==> src/rtl/ebpc_znz_lane_expander_if.sv <==
// Stream bundle for the EBPC lane expander: block header, ZNZ mask, BPC values and output beats.
// Signal suffixes follow the expander's point of view (slave = the expander itself).
interface ebpc_znz_lane_expander_if #(
    parameter int unsigned DATA_W        = 8,
    parameter int unsigned MASK_W        = 8,
    parameter int unsigned N_LANES       = 4,
    parameter int unsigned LOG_MAX_WORDS = 16
);
    logic [LOG_MAX_WORDS-1:0]  num_words_i;
    logic                      num_words_vld_i;
    logic                      num_words_rdy_o;
    logic [MASK_W-1:0]         znz_i;
    logic                      znz_vld_i;
    logic                      znz_rdy_o;
    logic [DATA_W-1:0]         bpc_i;
    logic                      bpc_vld_i;
    logic                      bpc_rdy_o;
    logic [N_LANES*DATA_W-1:0] data_o;
    logic [N_LANES-1:0]        lane_vld_o;
    logic                      last_o;
    logic                      vld_o;
    logic                      rdy_i;

    modport slave (
        input  num_words_i, num_words_vld_i, znz_i, znz_vld_i, bpc_i, bpc_vld_i, rdy_i,
        output num_words_rdy_o, znz_rdy_o, bpc_rdy_o, data_o, lane_vld_o, last_o, vld_o
    );

    modport master (
        output num_words_i, num_words_vld_i, znz_i, znz_vld_i, bpc_i, bpc_vld_i, rdy_i,
        input  num_words_rdy_o, znz_rdy_o, bpc_rdy_o, data_o, lane_vld_o, last_o, vld_o
    );
endinterface

==> src/rtl/ebpc_znz_lane_expander.sv <==
// Merges the ZNZ mask and BPC non-zero streams into dense N_LANES-wide beats.
// Define EBPC_ZNZ_STATS_EN to add nz_cnt_o (non-zero count of the last completed block).
module ebpc_znz_lane_expander #(
    parameter int unsigned DATA_W        = 8,
    parameter int unsigned MASK_W        = 8,
    parameter int unsigned N_LANES       = 4,
    parameter int unsigned LOG_MAX_WORDS = 16
) (
    input  logic                     clk_i,
    input  logic                     rst_i,
`ifdef EBPC_ZNZ_STATS_EN
    output logic [LOG_MAX_WORDS:0]   nz_cnt_o,
`endif
    ebpc_znz_lane_expander_if.slave  bus
);
    localparam int unsigned CNT_W  = LOG_MAX_WORDS + 1;
    localparam int unsigned LANE_W = (N_LANES > 1) ? $clog2(N_LANES) : 1;
    localparam int unsigned MB_W   = $clog2(MASK_W + 1);

    typedef enum logic [1:0] {IDLE, FILL, FLUSH} state_e;

    state_e                    state_q, state_d;
    logic [CNT_W-1:0]          elem_cnt_q, elem_cnt_d;
    logic [MASK_W-1:0]         mask_q, mask_d;
    logic [MB_W-1:0]           mask_bits_q, mask_bits_d;
    logic [LANE_W-1:0]         lane_idx_q, lane_idx_d;
    logic [N_LANES*DATA_W-1:0] data_q, data_d;
    logic [N_LANES-1:0]        lane_vld_q, lane_vld_d;
    logic                      last_q, last_d;
`ifdef EBPC_ZNZ_STATS_EN
    logic [CNT_W-1:0]          blk_nz_q, blk_nz_d;
    logic [CNT_W-1:0]          nz_cnt_q, nz_cnt_d;
`endif

    logic [CNT_W-1:0] elem_next;
    logic             place;

    // Ready depends only on registered state and reset, never on any valid.
    assign bus.num_words_rdy_o = !rst_i && (state_q == IDLE);
    assign bus.znz_rdy_o       = !rst_i && (state_q == FILL) && (mask_bits_q == '0);
    assign bus.bpc_rdy_o       = !rst_i && (state_q == FILL) && (mask_bits_q != '0) && mask_q[0];

    assign bus.data_o     = data_q;
    assign bus.lane_vld_o = lane_vld_q;
    assign bus.last_o     = last_q;
    assign bus.vld_o      = (state_q == FLUSH);
`ifdef EBPC_ZNZ_STATS_EN
    assign nz_cnt_o = nz_cnt_q;
`endif

    assign elem_next = elem_cnt_q - CNT_W'(1);
    assign place     = (state_q == FILL) && (mask_bits_q != '0) && (!mask_q[0] || bus.bpc_vld_i);

    always_comb begin
        // NOTE: every next-state signal gets a default first so no path through the case infers a latch.
        state_d     = state_q;
        elem_cnt_d  = elem_cnt_q;
        mask_d      = mask_q;
        mask_bits_d = mask_bits_q;
        lane_idx_d  = lane_idx_q;
        data_d      = data_q;
        lane_vld_d  = lane_vld_q;
        last_d      = last_q;
`ifdef EBPC_ZNZ_STATS_EN
        blk_nz_d    = blk_nz_q;
        nz_cnt_d    = nz_cnt_q;
`endif
        unique case (state_q)
            IDLE: begin
                if (bus.num_words_vld_i && bus.num_words_rdy_o) begin
                    elem_cnt_d  = CNT_W'(bus.num_words_i) + CNT_W'(1);
                    mask_d      = '0;
                    mask_bits_d = '0;
                    lane_idx_d  = '0;
`ifdef EBPC_ZNZ_STATS_EN
                    blk_nz_d    = '0;
`endif
                    state_d     = FILL;
                end
            end
            FILL: begin
                if (mask_bits_q == '0) begin
                    if (bus.znz_vld_i && bus.znz_rdy_o) begin
                        mask_d      = bus.znz_i;
                        mask_bits_d = MB_W'(MASK_W);
                    end
                end else if (place) begin
                    for (int k = 0; k < N_LANES; k++) begin
                        if (lane_idx_q == LANE_W'(k)) begin
                            data_d[k*DATA_W +: DATA_W] = mask_q[0] ? bus.bpc_i : '0;
                            lane_vld_d[k]              = 1'b1;
                        end
                    end
                    mask_d      = mask_q >> 1;
                    mask_bits_d = mask_bits_q - MB_W'(1);
                    elem_cnt_d  = elem_next;
                    lane_idx_d  = lane_idx_q + LANE_W'(1);
`ifdef EBPC_ZNZ_STATS_EN
                    blk_nz_d    = blk_nz_q + CNT_W'(mask_q[0]);
`endif
                    if ((lane_idx_q == LANE_W'(N_LANES - 1)) || (elem_next == '0)) begin
                        state_d = FLUSH;
                        last_d  = (elem_next == '0);
                    end
                end
            end
            FLUSH: begin
                if (bus.rdy_i) begin
                    data_d     = '0;
                    lane_vld_d = '0;
                    last_d     = 1'b0;
                    lane_idx_d = '0;
`ifdef EBPC_ZNZ_STATS_EN
                    if (last_q) nz_cnt_d = blk_nz_q;
`endif
                    // Leftover mask bits die with the block: IDLE clears them on the next header.
                    state_d = (elem_cnt_q == '0) ? IDLE : FILL;
                end
            end
            default: state_d = IDLE;
        endcase
    end

    always_ff @(posedge clk_i) begin
        if (rst_i) begin
            state_q     <= IDLE;
            elem_cnt_q  <= '0;
            mask_q      <= '0;
            mask_bits_q <= '0;
            lane_idx_q  <= '0;
            data_q      <= '0;
            lane_vld_q  <= '0;
            last_q      <= 1'b0;
`ifdef EBPC_ZNZ_STATS_EN
            blk_nz_q    <= '0;
            nz_cnt_q    <= '0;
`endif
        end else begin
            // NOTE: state registers use non-blocking assignment so all flops update from pre-edge values.
            state_q     <= state_d;
            elem_cnt_q  <= elem_cnt_d;
            mask_q      <= mask_d;
            mask_bits_q <= mask_bits_d;
            lane_idx_q  <= lane_idx_d;
            data_q      <= data_d;
            lane_vld_q  <= lane_vld_d;
            last_q      <= last_d;
`ifdef EBPC_ZNZ_STATS_EN
            blk_nz_q    <= blk_nz_d;
            nz_cnt_q    <= nz_cnt_d;
`endif
        end
    end
endmodule

==> src/flat_wrapper.sv <==
// flat-port wrapper written by rule: the top's interface ports become plain ports
module ebpc_znz_lane_expander_flat 
#(
    parameter int unsigned DATA_W        = 8,
    parameter int unsigned MASK_W        = 8,
    parameter int unsigned N_LANES       = 4,
    parameter int unsigned LOG_MAX_WORDS = 16
)
  (clk_i, rst_i, bus_num_words_i, bus_num_words_vld_i, bus_znz_i, bus_znz_vld_i, bus_bpc_i, bus_bpc_vld_i, bus_rdy_i, bus_num_words_rdy_o, bus_znz_rdy_o, bus_bpc_rdy_o, bus_data_o, bus_lane_vld_o, bus_last_o, bus_vld_o);
  ebpc_znz_lane_expander_if #(.DATA_W(DATA_W), .MASK_W(MASK_W), .N_LANES(N_LANES), .LOG_MAX_WORDS(LOG_MAX_WORDS)) bus_i ();
  input  logic clk_i;
  input  logic rst_i;
  input wire logic [$bits(bus_i.num_words_i)-1:0] bus_num_words_i;
  input wire logic [$bits(bus_i.num_words_vld_i)-1:0] bus_num_words_vld_i;
  input wire logic [$bits(bus_i.znz_i)-1:0] bus_znz_i;
  input wire logic [$bits(bus_i.znz_vld_i)-1:0] bus_znz_vld_i;
  input wire logic [$bits(bus_i.bpc_i)-1:0] bus_bpc_i;
  input wire logic [$bits(bus_i.bpc_vld_i)-1:0] bus_bpc_vld_i;
  input wire logic [$bits(bus_i.rdy_i)-1:0] bus_rdy_i;
  output wire logic [$bits(bus_i.num_words_rdy_o)-1:0] bus_num_words_rdy_o;
  output wire logic [$bits(bus_i.znz_rdy_o)-1:0] bus_znz_rdy_o;
  output wire logic [$bits(bus_i.bpc_rdy_o)-1:0] bus_bpc_rdy_o;
  output wire logic [$bits(bus_i.data_o)-1:0] bus_data_o;
  output wire logic [$bits(bus_i.lane_vld_o)-1:0] bus_lane_vld_o;
  output wire logic [$bits(bus_i.last_o)-1:0] bus_last_o;
  output wire logic [$bits(bus_i.vld_o)-1:0] bus_vld_o;
  assign bus_i.num_words_i = bus_num_words_i;
  assign bus_i.num_words_vld_i = bus_num_words_vld_i;
  assign bus_i.znz_i = bus_znz_i;
  assign bus_i.znz_vld_i = bus_znz_vld_i;
  assign bus_i.bpc_i = bus_bpc_i;
  assign bus_i.bpc_vld_i = bus_bpc_vld_i;
  assign bus_i.rdy_i = bus_rdy_i;
  assign bus_num_words_rdy_o = bus_i.num_words_rdy_o;
  assign bus_znz_rdy_o = bus_i.znz_rdy_o;
  assign bus_bpc_rdy_o = bus_i.bpc_rdy_o;
  assign bus_data_o = bus_i.data_o;
  assign bus_lane_vld_o = bus_i.lane_vld_o;
  assign bus_last_o = bus_i.last_o;
  assign bus_vld_o = bus_i.vld_o;
  ebpc_znz_lane_expander #(.DATA_W(DATA_W), .MASK_W(MASK_W), .N_LANES(N_LANES), .LOG_MAX_WORDS(LOG_MAX_WORDS)) u_core (.clk_i(clk_i), .rst_i(rst_i), .bus(bus_i));
endmodule
==> config.mk <==
export PLATFORM = asap7
export DESIGN_NAME = ebpc_znz_lane_expander_flat
export DESIGN_NICKNAME = d
export VERILOG_FILES = /design/src/rtl/ebpc_znz_lane_expander_if.sv /design/src/rtl/ebpc_znz_lane_expander.sv /design/src/flat_wrapper.sv
export SDC_FILE = /design/constraint.sdc
export NUM_CORES = 1
export LEC_CHECK = 0
export ABC_CLOCK_PERIOD_IN_PS = 300
export BUFFER_PORTS_ARGS = -buffer_cell BUFx2_ASAP7_75t_R
export CAP_MARGIN = 30
export CORE_MARGIN = 1
export CORE_UTILIZATION = 45
export CORNER = TC
export CTS_CLUSTER_SIZE = 40
export DETAILED_ROUTE_END_ITERATION = 8
export GPL_TIMING_DRIVEN = 1
export PLACE_DENSITY_LB_ADDON = 0.25
export SLEW_MARGIN = 0
export SYNTH_ARGS = -nofsm -noshare
export SYNTH_HDL_FRONTEND = slang
export SYNTH_SLANG_ARGS = --single-unit
==> constraint.sdc <==
# times in ps, capacitances in fF
create_clock -name clk_i -period 300 [get_ports clk_i]
set_input_delay 60 -clock clk_i [delete_from_list [all_inputs] [get_ports clk_i]]
set_output_delay 60 -clock clk_i [all_outputs]
set_load 0.5 [all_outputs]
---- After elaboration in Yosys (flattened, before gate mapping) ----
Index checks and enable logic that the tools add are counted.
word-level totals
  bits in registers ....................... 70
  latch bits .............................. 0
  memory bits (writable) .................. 0
  memory bits (read-only) ................. 0
  input port bits ......................... 38
  output and inout bits ................... 41
  memories ................................ 0
cells by class
  add/subtract/negate cells ............... 4
  multipliers ............................. 0
  div/mod/pow operators ................... 0
  magnitude comparators ................... 0
  eq/ne operators ......................... 16
  shift-type cells ........................ 0
  multiplexer cells ....................... 48
  bitwise operators ....................... 0
  reductions and logical operators ........ 31
operators with widths
  kind                   number
  $mux 32                3
  $mux 8                 9
  $pmux 32 s2            1
  $mux 17                3
  $reduce_and 5->1       7
  $logic_not 17->1       2
  $pmux 17 s2            1
  $mux 4                 7
  $mux 2                 9
  $add 16x1->17 const B  1
  $sub 17x1->17 const B  1
  $ne 2x2->1 const B     8
  $pmux 4 s2             2
  $pmux 8 s2             1
  $pmux 2 s3             2
  $logic_and 1x1->1      9
  $mux 1                 9
  $reduce_and 4->1       2
  $eq 2x2->1 const B     3
  $eq 2x1->1 const B     2
  $logic_not 2->1        2
  $logic_not 4->1        1
  $reduce_bool 2->1      2
  $reduce_bool 4->1      1
  9 further kinds        11

---- Longest topological paths before layout ----
Gate-level depths: netlist of run 1.
  depth after elaboration ................. 7
  depth in mapped cells ................... 10

---- Least setup slack after synthesis of run 1 ----
OpenSTA, ideal clock, no wires.
  kind .................................... register to register
  start point ............................. register u_core.elem_cnt_q[8]
  end point ............................... register u_core.state_q[0]
  setup time .............................. 7.8 ps
  data arrival time ....................... 326.3 ps
  data required time ...................... 292.2 ps
  setup slack ............................. -34.2 ps
  stages on the path, launching flop included .. 8
  path buffers ............................ 0
  cells stage by stage .................... DFFHQNx1 -> AND4x2 -> AND5x2 -> AND5x2 -> XOR2x1 -> AND5x1 -> AND4x2 -> NOR3x2
on the way
  cells in the longest elaborated chain, start to end .. 5
RTL lines
  what                        RTL line                       RTL
  start, declared             ebpc_znz_lane_expander.sv:23   logic [CNT_W-1:0] elem_cnt_q, elem_cnt_d;
  start signal, assigned      ebpc_znz_lane_expander.sv:141  elem_cnt_q <= elem_cnt_d;
  $sub 17x1->17               ebpc_znz_lane_expander.sv:51   assign elem_next = elem_cnt_q - CNT_W'(1);
  $logic_not 17->1            ebpc_znz_lane_expander.sv:101  if ((lane_idx_q == LANE_W'(N_LANES - 1)) || (elem_next == '0)) begin
  $logic_or 1x1->1            ebpc_znz_lane_expander.sv:101
  $ne 2x2->1 (no line)        -
  $reduce_and 5->1 (no line)  -
  end signal, assigned        ebpc_znz_lane_expander.sv:140  state_q <= state_d;
  end, declared               ebpc_znz_lane_expander.sv:22   state_e state_q, state_d;
Several ways; a longest one is shown, not always the timed one. The select of a mux whose other input is x is not followed.
A chain may end at the register's enable or synchronous reset.

---- Final worst setup path of run 1 ----
  start point ............................. register u_core.mask_bits_q[0]
  end point ............................... output bus_bpc_rdy_o
on the way
  cells in the longest elaborated chain, start to end .. 3
RTL lines
  what                            RTL line                       RTL
  start, declared                 ebpc_znz_lane_expander.sv:25   logic [MB_W-1:0] mask_bits_q, mask_bits_d;
  start signal, assigned          ebpc_znz_lane_expander.sv:143  mask_bits_q <= mask_bits_d;
  $reduce_bool 4->1               ebpc_znz_lane_expander.sv:41   assign bus.bpc_rdy_o = !rst_i && (state_q == FILL) && (mask_bits_q != '0) && mask_q[0];
  $logic_and 1x1->1 (2 in a row)  ebpc_znz_lane_expander.sv:41
  end, declared                   flat_wrapper.sv:22             output wire logic [$bits(bus_i.bpc_rdy_o)-1:0] bus_bpc_rdy_o;
Every way passes these cells.

==> results.sh, run 1 <==
export IMPL_run_status="finished with violations"
export IMPL_violations="setup timing"
export IMPL_clkTransAtPathRegs_ps=25
export IMPL_rows=41
export IMPL_ir_drop_mv=6.08
export IMPL_io_pins=79
export IMPL_initial_core_util_pct=46.3
export IMPL_cp_arrival_ps=250
export IMPL_hold_viol=0
export IMPL_syn_num_nets=498
export IMPL_r2r_end="u_core.elem_cnt_q[10]$_SDFFE_PP0P_"
export IMPL_seq_area_um2=20.4
export IMPL_area_growth_pct=25.0
export IMPL_firstDrtPassIters=2
export IMPL_clk_latency_ps=64
export IMPL_reg2reg_from="u_core.elem_cnt_q[3]$_SDFFE_PP0P_"
export IMPL_finalWorstSetupSlack_ps=-9.53
export IMPL_fin_setup_tns_ps=-17.0
export IMPL_drt_wirelength_per_cell_um=1.85
export IMPL_htree_levels=3
export IMPL_detailed_place_hpwl_um=907
export IMPL_end_kind="output pin"
export IMPL_r2r_cells=9
export IMPL_setup_viol=5
export IMPL_crit_type="flop to output pin"
export IMPL_vias_per_cell=6.82
export IMPL_cts_root_buf="BUFx4"
export IMPL_crit_path_start_kind="flop"
export IMPL_core_um2=125
export IMPL_multiInputGateArea_um2=33.7
export IMPL_ant_nets=0
export IMPL_gp_congestion=0.557
export IMPL_synth_area_per_cell_um2=0.126
export IMPL_ff2ff_setup_slack_ps=-4
export IMPL_drt_initial_drc_count=92
export IMPL_fillers=682
export IMPL_hold_depth=4
export IMPL_io_buffers=78
export IMPL_cts_made_buffers=9
export IMPL_max_freq_ghz=3.23
export IMPL_power_leakage_uw=0.0704
export IMPL_drive_gt1_share_pct=50.9
export IMPL_dieArea_um2=178
export IMPL_grt_overflow=0
export IMPL_worstPathRequired_ps=240
export IMPL_die_y_um=13.3
export IMPL_worst_pin_slew_ps=81.8
export IMPL_wl_mm=1.23
export IMPL_max_slew_margin_pct=74.4
export IMPL_grt_pass1_wl_mm=2.00
export IMPL_synthDistinctLibCells=33
export IMPL_fin_util_pct=57.9
export IMPL_hold_class="input port to flop"
export IMPL_gr_usage_all_layers_pct=8.69
export IMPL_cts_hold_buf=0
export IMPL_cts_num_sinks=70
export IMPL_cap_violations=0
export IMPL_syn_area_um2=57.8
export IMPL_drv_slew=0
export IMPL_remaining_drc_errors=0
export IMPL_fin_nets=616
export IMPL_grt_max_degree=37
export IMPL_die_w_um=13.3
export IMPL_grt_pass1_vias=4283
export IMPL_cellPowerDensity_nw_per_um2=12300
export IMPL_rsz0062_at_grt="yes"
export IMPL_startpoint="u_core.mask_bits_q[0]$_SDFFE_PP0P_"
export IMPL_cts_tree="built"
export IMPL_p_total_uw=892
export IMPL_vias=4535
export IMPL_cts_buffer_depth=2
export IMPL_min_period_ps=310
export IMPL_mostFrequentLayoutCells="78 x BUFx2, 69 x DFFHQNx1, 58 x NAND2x1, 54 x INVx1, 52 x BUFx3"
export IMPL_n_antenna_cell=0
export IMPL_fin_skew_ps=4.18
export IMPL_hold_ws_ps=42.2
export IMPL_ys_warn_count=1
export IMPL_worstPathMaxFanout=4
export IMPL_cp_endpoint="bus_bpc_rdy_o"
export IMPL_final_common_cell="BUFx2"
export IMPL_synth_seq_cells=70
export IMPL_syn_inst=460
export IMPL_ys_seq_area_share_pct=35.3
export IMPL_fin_crit_sh_pct=103
-- how the worst min path moves through the flow --
stage,from,endpoint,slack (ps)
after floorplan,u_core.bus.lane_vld_o[2]$_SDFFE_PP0P_,u_core.bus.lane_vld_o[2]$_SDFFE_PP0P_,52
after global placement,u_core.bus.lane_vld_o[0]$_SDFFE_PP0P_,u_core.bus.lane_vld_o[0]$_SDFFE_PP0P_,54
after detailed placement,u_core.bus.lane_vld_o[1]$_SDFFE_PP0P_,u_core.bus.lane_vld_o[1]$_SDFFE_PP0P_,54
after CTS,bus_znz_i[7],u_core.mask_q[7]$_SDFFE_PP0P_,40
after global routing,bus_znz_i[7],u_core.mask_q[7]$_SDFFE_PP0P_,38
final,bus_znz_i[7],u_core.mask_q[7]$_SDFFE_PP0P_,42
-- where the power goes --
part	total, uW	internal (uW)	switching (uW)
registers	336	316	20.7
logic	312	167	145
clock network	244	131	112
-- area by class of cell --
class	count	share of cell area, %
repair buffers	135	15.3
flip-flops and latches	70	28.2
clock inverters	4	0.544
clock buffers	12	2.58
inverters	56	3.43
well taps	82	3.31
multi-input cells	306	46.6
-- critical path, stage by stage (launching register included) --
cell	delay, ps
DFFHQNx1	60
AND3x4	38
AND2x4	22
OR4x1	38
INVx1	10
BUFx3	16
-- through the flow --
stage / area, um^2 / std cells / setup WS, ps
4_1_cts: 72.1 / 664 / -10.7
6_report: 72.3 / 665 / -9.53
3_3_place_gp: 68.8 / 640 / -8.07
3_5_place_dp: 68.8 / 640 / -11.7
5_1_grt: 72.3 / 665 / -19.0
2_1_floorplan: 59.3 / 460 / -12.7
-- synthesized netlist by cell type (all sizes together) --
cell type	n	share of area [%]
AOI211	3	0.91
OA21	20	3.5
AND3	23	3.5
AND4	15	2.7
NOR2	6	0.91
INV	56	4.3
NAND2	62	9.5
NOR3	1	0.50
OR4	1	0.18
AND2	31	4.7
AO32	2	0.40
BUF	28	3.8
AND5	6	2.1
OAI21	7	1.4
XOR2	6	1.7
OAI22	3	0.76
OA22	1	0.25
AO221	4	1.0
NAND3	2	0.55
OA211	49	9.9
DFFHQN	70	35
OR3	2	0.30
AO21	27	4.1
OR2	6	0.91
XNOR2	14	3.9
AOI21	15	3.0
-- cells by family (layout without fill, tap and decap cells) --
family	count (synthesis)	in the layout	synth area share, %
AOI/OAI and AO/OA	131	131	25.3
DFF	70	70	35.3
buffers and inverters	84	207	8.02
xor gates and xnor gates	20	20	5.57
and+or+nand+nor	155	155	25.8
-- sequential cells by signal, summed over array words and instances, names as in the netlist --
register	flops
u_core.bus.last_o	1
u_core.bus.data_o	32
u_core.mask_q	8
u_core.state_q	2
u_core.mask_bits_q	4
u_core.lane_idx_q	2
u_core.elem_cnt_q	17
u_core.bus.lane_vld_o	4
-- layer usage --
| metal | part of all wire (%) | up-vias | wire length [um] | global-route usage, % |
|---|---|---|---|---|
| M4 | 9.4 | 51 | 116 | 2.82 |
| M2 | 41 | 2419 | 506 | 21.2 |
| M7 | 0 | - | 0 | 0 |
| M5 | 4.2 | 0 | 52 | 3.25 |
| M1 | - | 1810 | - | - |
| M3 | 45 | 255 | 554 | 15.6 |
| M6 | 0 | 0 | 0 | 0 |
-- what timing repair did --
| item | CTS | global route |
|---|---|---|
| setup buffers | 8 | 1 |
| endpoints found under the hold margin | 0 | 0 |
| resized for setup | 9 | 4 |
| cloned | 1 | 0 |
| pin swaps | 7 | 5 |
| setup endpoints to repair | 3 | 18 |
No activity file was read; power rests on OpenSTA's default activity.
==> run 2: changes to the inputs <==
CTS_BUF_LIST = BUFx16f_ASAP7_75t_R   (was default)
SKIP_LAST_GASP = 1   (was default)
==> run 2 against run 1 <==
  * The run still ends with setup timing unresolved
  * Setup slack improved by 5.9 ps
  * Flip-flop and latch count did not move
  * Power rose by 17%
  * Global-route usage fell by 0.17 points
  * Via count fell by 1.4%
  * Largest cell class unchanged
  * Clock power rose by 61%
  * Sequential share of layout area fell by 0.37 points
  * Sequential power rose by 2%
  * Final area rose by 1.3%
==> results.sh, run 2 (synthesized netlist as in run 1, its figures left out) <==
export IMPL_cp_arrival_ps=342
export IMPL_area_growth_pct=26.7
export IMPL_grt_overflow=0
export IMPL_gp_congestion=0.557
export IMPL_pre_cts_ws_ps=-11.7
export IMPL_vias=4471
export IMPL_dpl_cell_count=640
export IMPL_final_common_cell="BUFx2"
export IMPL_mostFrequentLayoutCells="78 x BUFx2, 69 x DFFHQNx1, 59 x NAND2x1, 56 x INVx1, 49 x OA211x2"
export IMPL_gr_usage_all_layers_pct=8.51
export IMPL_worst_pin_slew_ps=82.7
export IMPL_clkTransAtPathRegs_ps=11
export IMPL_rows=41
export IMPL_seqPwrFrac_pct=32.9
export IMPL_routed_wl_m4_um=105
export IMPL_p_comb_share_pct=29.2
export IMPL_intPower_uw=741
export IMPL_wl_m3_um=544
export IMPL_pwr_share_clk_pct=37.9
export IMPL_cts_buffer_depth=2
export IMPL_worstPathRequired_ps=339
export IMPL_cts_num_sinks=70
export IMPL_run_status="finished with violations"
export IMPL_largest_reg_flops=32
export IMPL_grt_pass1_wl_mm=1.98
export IMPL_cts_made_buffers=9
export IMPL_p_sw_uw=299
export IMPL_worstPathMaxFanout=4
export IMPL_stdcell_count=659
export IMPL_ant_nets=0
export IMPL_fillers=666
export IMPL_max_freq_ghz=3.29
export IMPL_drive_gt1_share_pct=49.9
export IMPL_fin_util_pct=58.6
export IMPL_end_kind="flop"
export IMPL_fin_skew_ps=4.30
export IMPL_drt_wirelength_per_cell_um=1.83
export IMPL_grt_pass1_vias=4261
export IMPL_fin_nets=610
export IMPL_place_area_um2=68.8
export IMPL_violations="setup timing"
export IMPL_detailed_place_hpwl_um=907
export IMPL_htree_levels=3
export IMPL_hold_viol=0
export IMPL_core_um2=125
export IMPL_clk_latency_ps=48
export IMPL_rsz0062_at_grt="yes"
export IMPL_die_y_um=13.3
export IMPL_crit_path_start_kind="flop"
export IMPL_cts_tree="built"
export IMPL_ir_drop_mv=8.90
export IMPL_die_w_um=13.3
export IMPL_drv_slew=0
export IMPL_final_cell_area_um2=73.3
export IMPL_setup_viol=1
export IMPL_routed_top_layer="M5"
export IMPL_p_sw_share_pct=28.7
export IMPL_crit_type="flop to flop"
export IMPL_io_buffers=78
export IMPL_io_pins=79
export IMPL_initial_core_util_pct=46.3
export IMPL_vias_per_cell=6.78
export IMPL_n_antenna_cell=0
export IMPL_cellPowerDensity_nw_per_um2=14200
export IMPL_grt_max_degree=37
export IMPL_power_leakage_uw=0.0719
export IMPL_fin_crit_sh_pct=101
export IMPL_hold_class="flop to flop"
export IMPL_finalWorstSetupSlack_ps=-3.60
export IMPL_cap_violations=0
export IMPL_drt_initial_drc_count=73
export IMPL_dieArea_um2=178
export IMPL_firstDrtPassIters=4
export IMPL_wl_m2_um=502
export IMPL_cts_hold_buf=0
export IMPL_cts_root_buf="BUFx16f"
export IMPL_remaining_drc_errors=0
export IMPL_wl_mm=1.21
export IMPL_max_slew_margin_pct=74.2
export IMPL_p_total_uw=1040
export IMPL_min_period_ps=304
## run 2: cell count changes in the layout (fill, tap and decap cells not counted), moves of 2 or more
cell and change:
INVx1 +2, BUFx3 -6, BUFx16f +11, BUFx4 -9, BUFx24 -2
## run 2: per-layer routing
layer,vias to the layer above,GRT usage (%)
M7,-,0
M6,0,0
M5,0,3.53
M4,53,2.35
M3,256,15.5
M2,2365,20.6
M1,1797,-
## run 2: layout make-up
type	instances	area, um^2	area share, %
Clock inverter	5	0.437	0.597
Clock buffer	11	3.53	4.82
Timing Repair Buffer	129	10.4	14.2
Multi-Input combinational cell	306	33.6	45.8
Tap cell	82	2.39	3.26
Inverter	56	2.46	3.36
Sequential cell	70	20.4	27.9
## run 2: repair_timing
action,4_1_cts,5_1_grt
gates cloned,0,0
pin swaps,4,3
gates resized for setup,4,3
endpoints found under the setup margin,2,6
setup buffers,3,0
## run 2: path summary, 6_finish.rpt
check | from | endpoint | slack [ps] | cells after the start
setup / recovery | u_core.elem_cnt_q[3]$_SDFFE_PP0P_ | u_core.state_q[0]$_SDFFE_PP0P_ | -4 | 7
hold / removal | u_core.bus.lane_vld_o[1]$_SDFFE_PP0P_ | u_core.bus.lane_vld_o[1]$_SDFFE_PP0P_ | 54 | 1
setup reg to reg | u_core.elem_cnt_q[3]$_SDFFE_PP0P_ | u_core.state_q[0]$_SDFFE_PP0P_ | -4 | 7
hold reg to reg | u_core.bus.lane_vld_o[1]$_SDFFE_PP0P_ | u_core.bus.lane_vld_o[1]$_SDFFE_PP0P_ | 54 | 1
## run 2: stage by stage
stage / TNS, ps / hold WS (ps)
after global placement: -14.8 / 53.6
final: -3.60 / 53.6
after CTS: -1.02 / 54.5
after floorplan: -38.0 / 51.9
after detailed placement: -22.1 / 54.4
after global routing: -20.9 / 55.2
## run 2: power groups by stage
| stage | Clock [uW] | Sequential (uW) | Combinational, uW |
|---|---|---|---|
| after global placement | 0 | 348 | 296 |
| after floorplan | 0 | 351 | 225 |
| final | 394 | 342 | 304 |
| after global routing | 406 | 343 | 319 |
| after CTS | 397 | 342 | 302 |
| after detailed placement | 0 | 349 | 298 |
## run 2: worst max-delay path, stage by stage (launching register included)
cell	delay, ps
DFFHQNx1	56
AND5x2	50
AND4x2	45
NAND2x1	15
XNOR2x2	32
AND5x2	44
AND4x2	41
NOR3x2	12
==> run 3: changes to the inputs <==
CORE_ASPECT_RATIO = 0.9   (was default)
CTS_BUF_LIST = default   (was BUFx16f_ASAP7_75t_R)
==> run 3 against run 2 <==
  * The run still ends with setup timing unresolved
  * Setup slack better by 1.7 ps
  * Register-to-register slack improved by 2 ps
  * Maximum frequency grew 0.56%
  * Clock power fell by 49%
  * Core utilization about the same
  * Clock-buffer cell count is 2 higher
  * Highest routed layer unchanged
==> results.sh, run 3 (synthesized netlist as in run 1, its figures left out) <==
export IMPL_run_status="finished with violations"
export IMPL_violations="setup timing"
export IMPL_final_common_cell="BUFx2"
export IMPL_area_growth_pct=26.8
export IMPL_cellPowerDensity_nw_per_um2=11800
export IMPL_initial_core_util_pct=46.2
export IMPL_gp_congestion=0.568
export IMPL_worstPathRequired_ps=359
export IMPL_drv_slew=0
export IMPL_remaining_drc_errors=0
export IMPL_grt_overflow=0
export IMPL_routed_wl_m4_um=124
export IMPL_finalWorstSetupSlack_ps=-1.92
export IMPL_die_y_um=12.8
export IMPL_fin_crit_sh_pct=101
export IMPL_fin_nets=630
export IMPL_cts_root_buf="BUFx4"
export IMPL_dieArea_um2=178
export IMPL_gr_usage_all_layers_pct=8.79
export IMPL_ant_nets=0
export IMPL_crit_type="flop to flop"
export IMPL_io_buffers=78
export IMPL_grt_pass1_vias=4346
export IMPL_crit_slowest_cell="DFFHQNx1"
export IMPL_crit_path_start_kind="flop"
export IMPL_clkTransAtPathRegs_ps=25
export IMPL_fillers=673
export IMPL_htree_levels=3
export IMPL_grt_pass1_wl_mm=2.02
export IMPL_io_pins=79
export IMPL_detailed_place_hpwl_um=901
export IMPL_ir_drop_mv=3.27
export IMPL_wl_m2_um=509
export IMPL_cts_made_buffers=9
export IMPL_crit_path_max_incr_delay_ps=59
export IMPL_worstPathMaxFanout=4
export IMPL_stdcell_count=675
export IMPL_drive_gt1_share_pct=52.3
export IMPL_vias_per_cell=6.86
export IMPL_max_slew_margin_pct=80.7
export IMPL_wl_m3_um=579
export IMPL_drt_initial_drc_count=108
export IMPL_rows=39
export IMPL_grt_m2_usage_pct=20.6
export IMPL_crit_chain="AND5x2 > AND4x2 > NAND2x2 > XNOR2x2 > AND5x2 > AND4x2 > NOR3x2"
export IMPL_dpl_cell_count=635
export IMPL_cap_violations=0
export IMPL_cts_buffer_depth=2
export IMPL_end_kind="flop"
export IMPL_min_period_ps=302
export IMPL_cp_arrival_ps=360
export IMPL_cts_tree="built"
export IMPL_mostFrequentLayoutCells="80 x BUFx2, 69 x DFFHQNx1, 61 x BUFx3, 57 x NAND2x1, 55 x INVx1"
export IMPL_largest_reg_flops=32
export IMPL_hold_class="input port to flop"
export IMPL_gr_usage_m4_pct=3.67
export IMPL_path_buf_inv=0
export IMPL_m3_usage_pct=16.2
export IMPL_worst_pin_slew_ps=61.6
export IMPL_firstDrtPassIters=4
export IMPL_die_w_um=14.0
export IMPL_cts_num_sinks=70
export IMPL_setup_viol=2
export IMPL_cts_hold_buf=0
export IMPL_max_freq_ghz=3.31
export IMPL_vias=4629
export IMPL_rsz0062_at_grt="yes"
export IMPL_power_leakage_uw=0.0727
export IMPL_hold_viol=0
export IMPL_fin_skew_ps=4.79
export IMPL_wl_mm=1.26
export IMPL_drt_wirelength_per_cell_um=1.87
export IMPL_hold_ws_ps=41.5
export IMPL_cp_top_family="simple AND/OR/NAND/NOR gates"
export IMPL_n_antenna_cell=0
export IMPL_grt_max_degree=56
export IMPL_pre_cts_ws_ps=-1.18
export IMPL_core_um2=125
export IMPL_clk_latency_ps=65
export IMPL_globalRoute_busiestLayer="M2"
==> run 3: cell count changes in the layout (fill, tap and decap cells not counted), sizes merged <==
| cell | previous run | this run |
|---|---|---|
| INV | 61 | 59 |
| BUF | 140 | 162 |
==> run 3: tightest hold or removal path: cells and delay by family <==
kind                   cells  cell delay, ps
buffers and inverters      2              48
AOI/OAI and AO/OA          1              13
==> run 3: per-layer routing <==
layer  part of all wire, %  vias up
M1                       -     1838
M2                      40     2466
M3                      46      265
M4                     9.8       60
M5                     3.7        0
M6                       0        0
M7                       0        -
==> run 3: final cells by class <==
type / count / area, um^2 / share of cell area [%]
Clock buffer: 13 / 1.52 / 2.07
Clock inverter: 3 / 0.292 / 0.397
Inverter: 56 / 2.46 / 3.36
Multi-Input combinational cell: 306 / 33.9 / 46.1
Sequential cell: 70 / 20.4 / 27.8
Tap cell: 78 / 2.27 / 3.10
Timing Repair Buffer: 149 / 12.5 / 17.1
==> run 3: path summary, 6_finish.rpt <==
check / from / to / slack, ps / depth (start not counted)
worst max-delay path: u_core.elem_cnt_q[4]$_SDFFE_PP0P_ / u_core.state_q[0]$_SDFFE_PP0P_ / -2 / 7
worst min-delay path: rst_i / u_core.elem_cnt_q[1]$_SDFFE_PP0P_ / 42 / 3
worst max register to register: u_core.elem_cnt_q[4]$_SDFFE_PP0P_ / u_core.state_q[0]$_SDFFE_PP0P_ / -2 / 7
worst min register to register: u_core.bus.lane_vld_o[1]$_SDFFE_PP0P_ / u_core.bus.lane_vld_o[1]$_SDFFE_PP0P_ / 54 / 1
==> run 3: stage by stage <==
| stage | util (%) | total power (uW) | area, um^2 | setup TNS, ps |
|---|---|---|---|---|
| final | 58.6 | 862 | 73.4 | -3.79 |
| after CTS | 57.4 | 851 | 71.9 | -32.3 |
| after global placement | 54.9 | 643 | 68.7 | 0 |
| after detailed placement | 54.9 | 645 | 68.7 | -1.97 |
| after floorplan | - | 576 | 59.3 | -38.0 |
| after global routing | 58.6 | 889 | 73.4 | -85.4 |
==> run 3: timing repair <==
item                                    4_1_cts  5_1_grt
pin swaps                                     7        6
endpoints found under the setup margin        4       46
resized for setup                            11       11
setup buffers                                 9       12
gates cloned                                  2        2
==> run 3: where the power goes <==
part | switching, uW | internal [uW]
clock | 104 | 96.6
sequential | 19.7 | 316
combinational | 150 | 176
total | 274 | 588
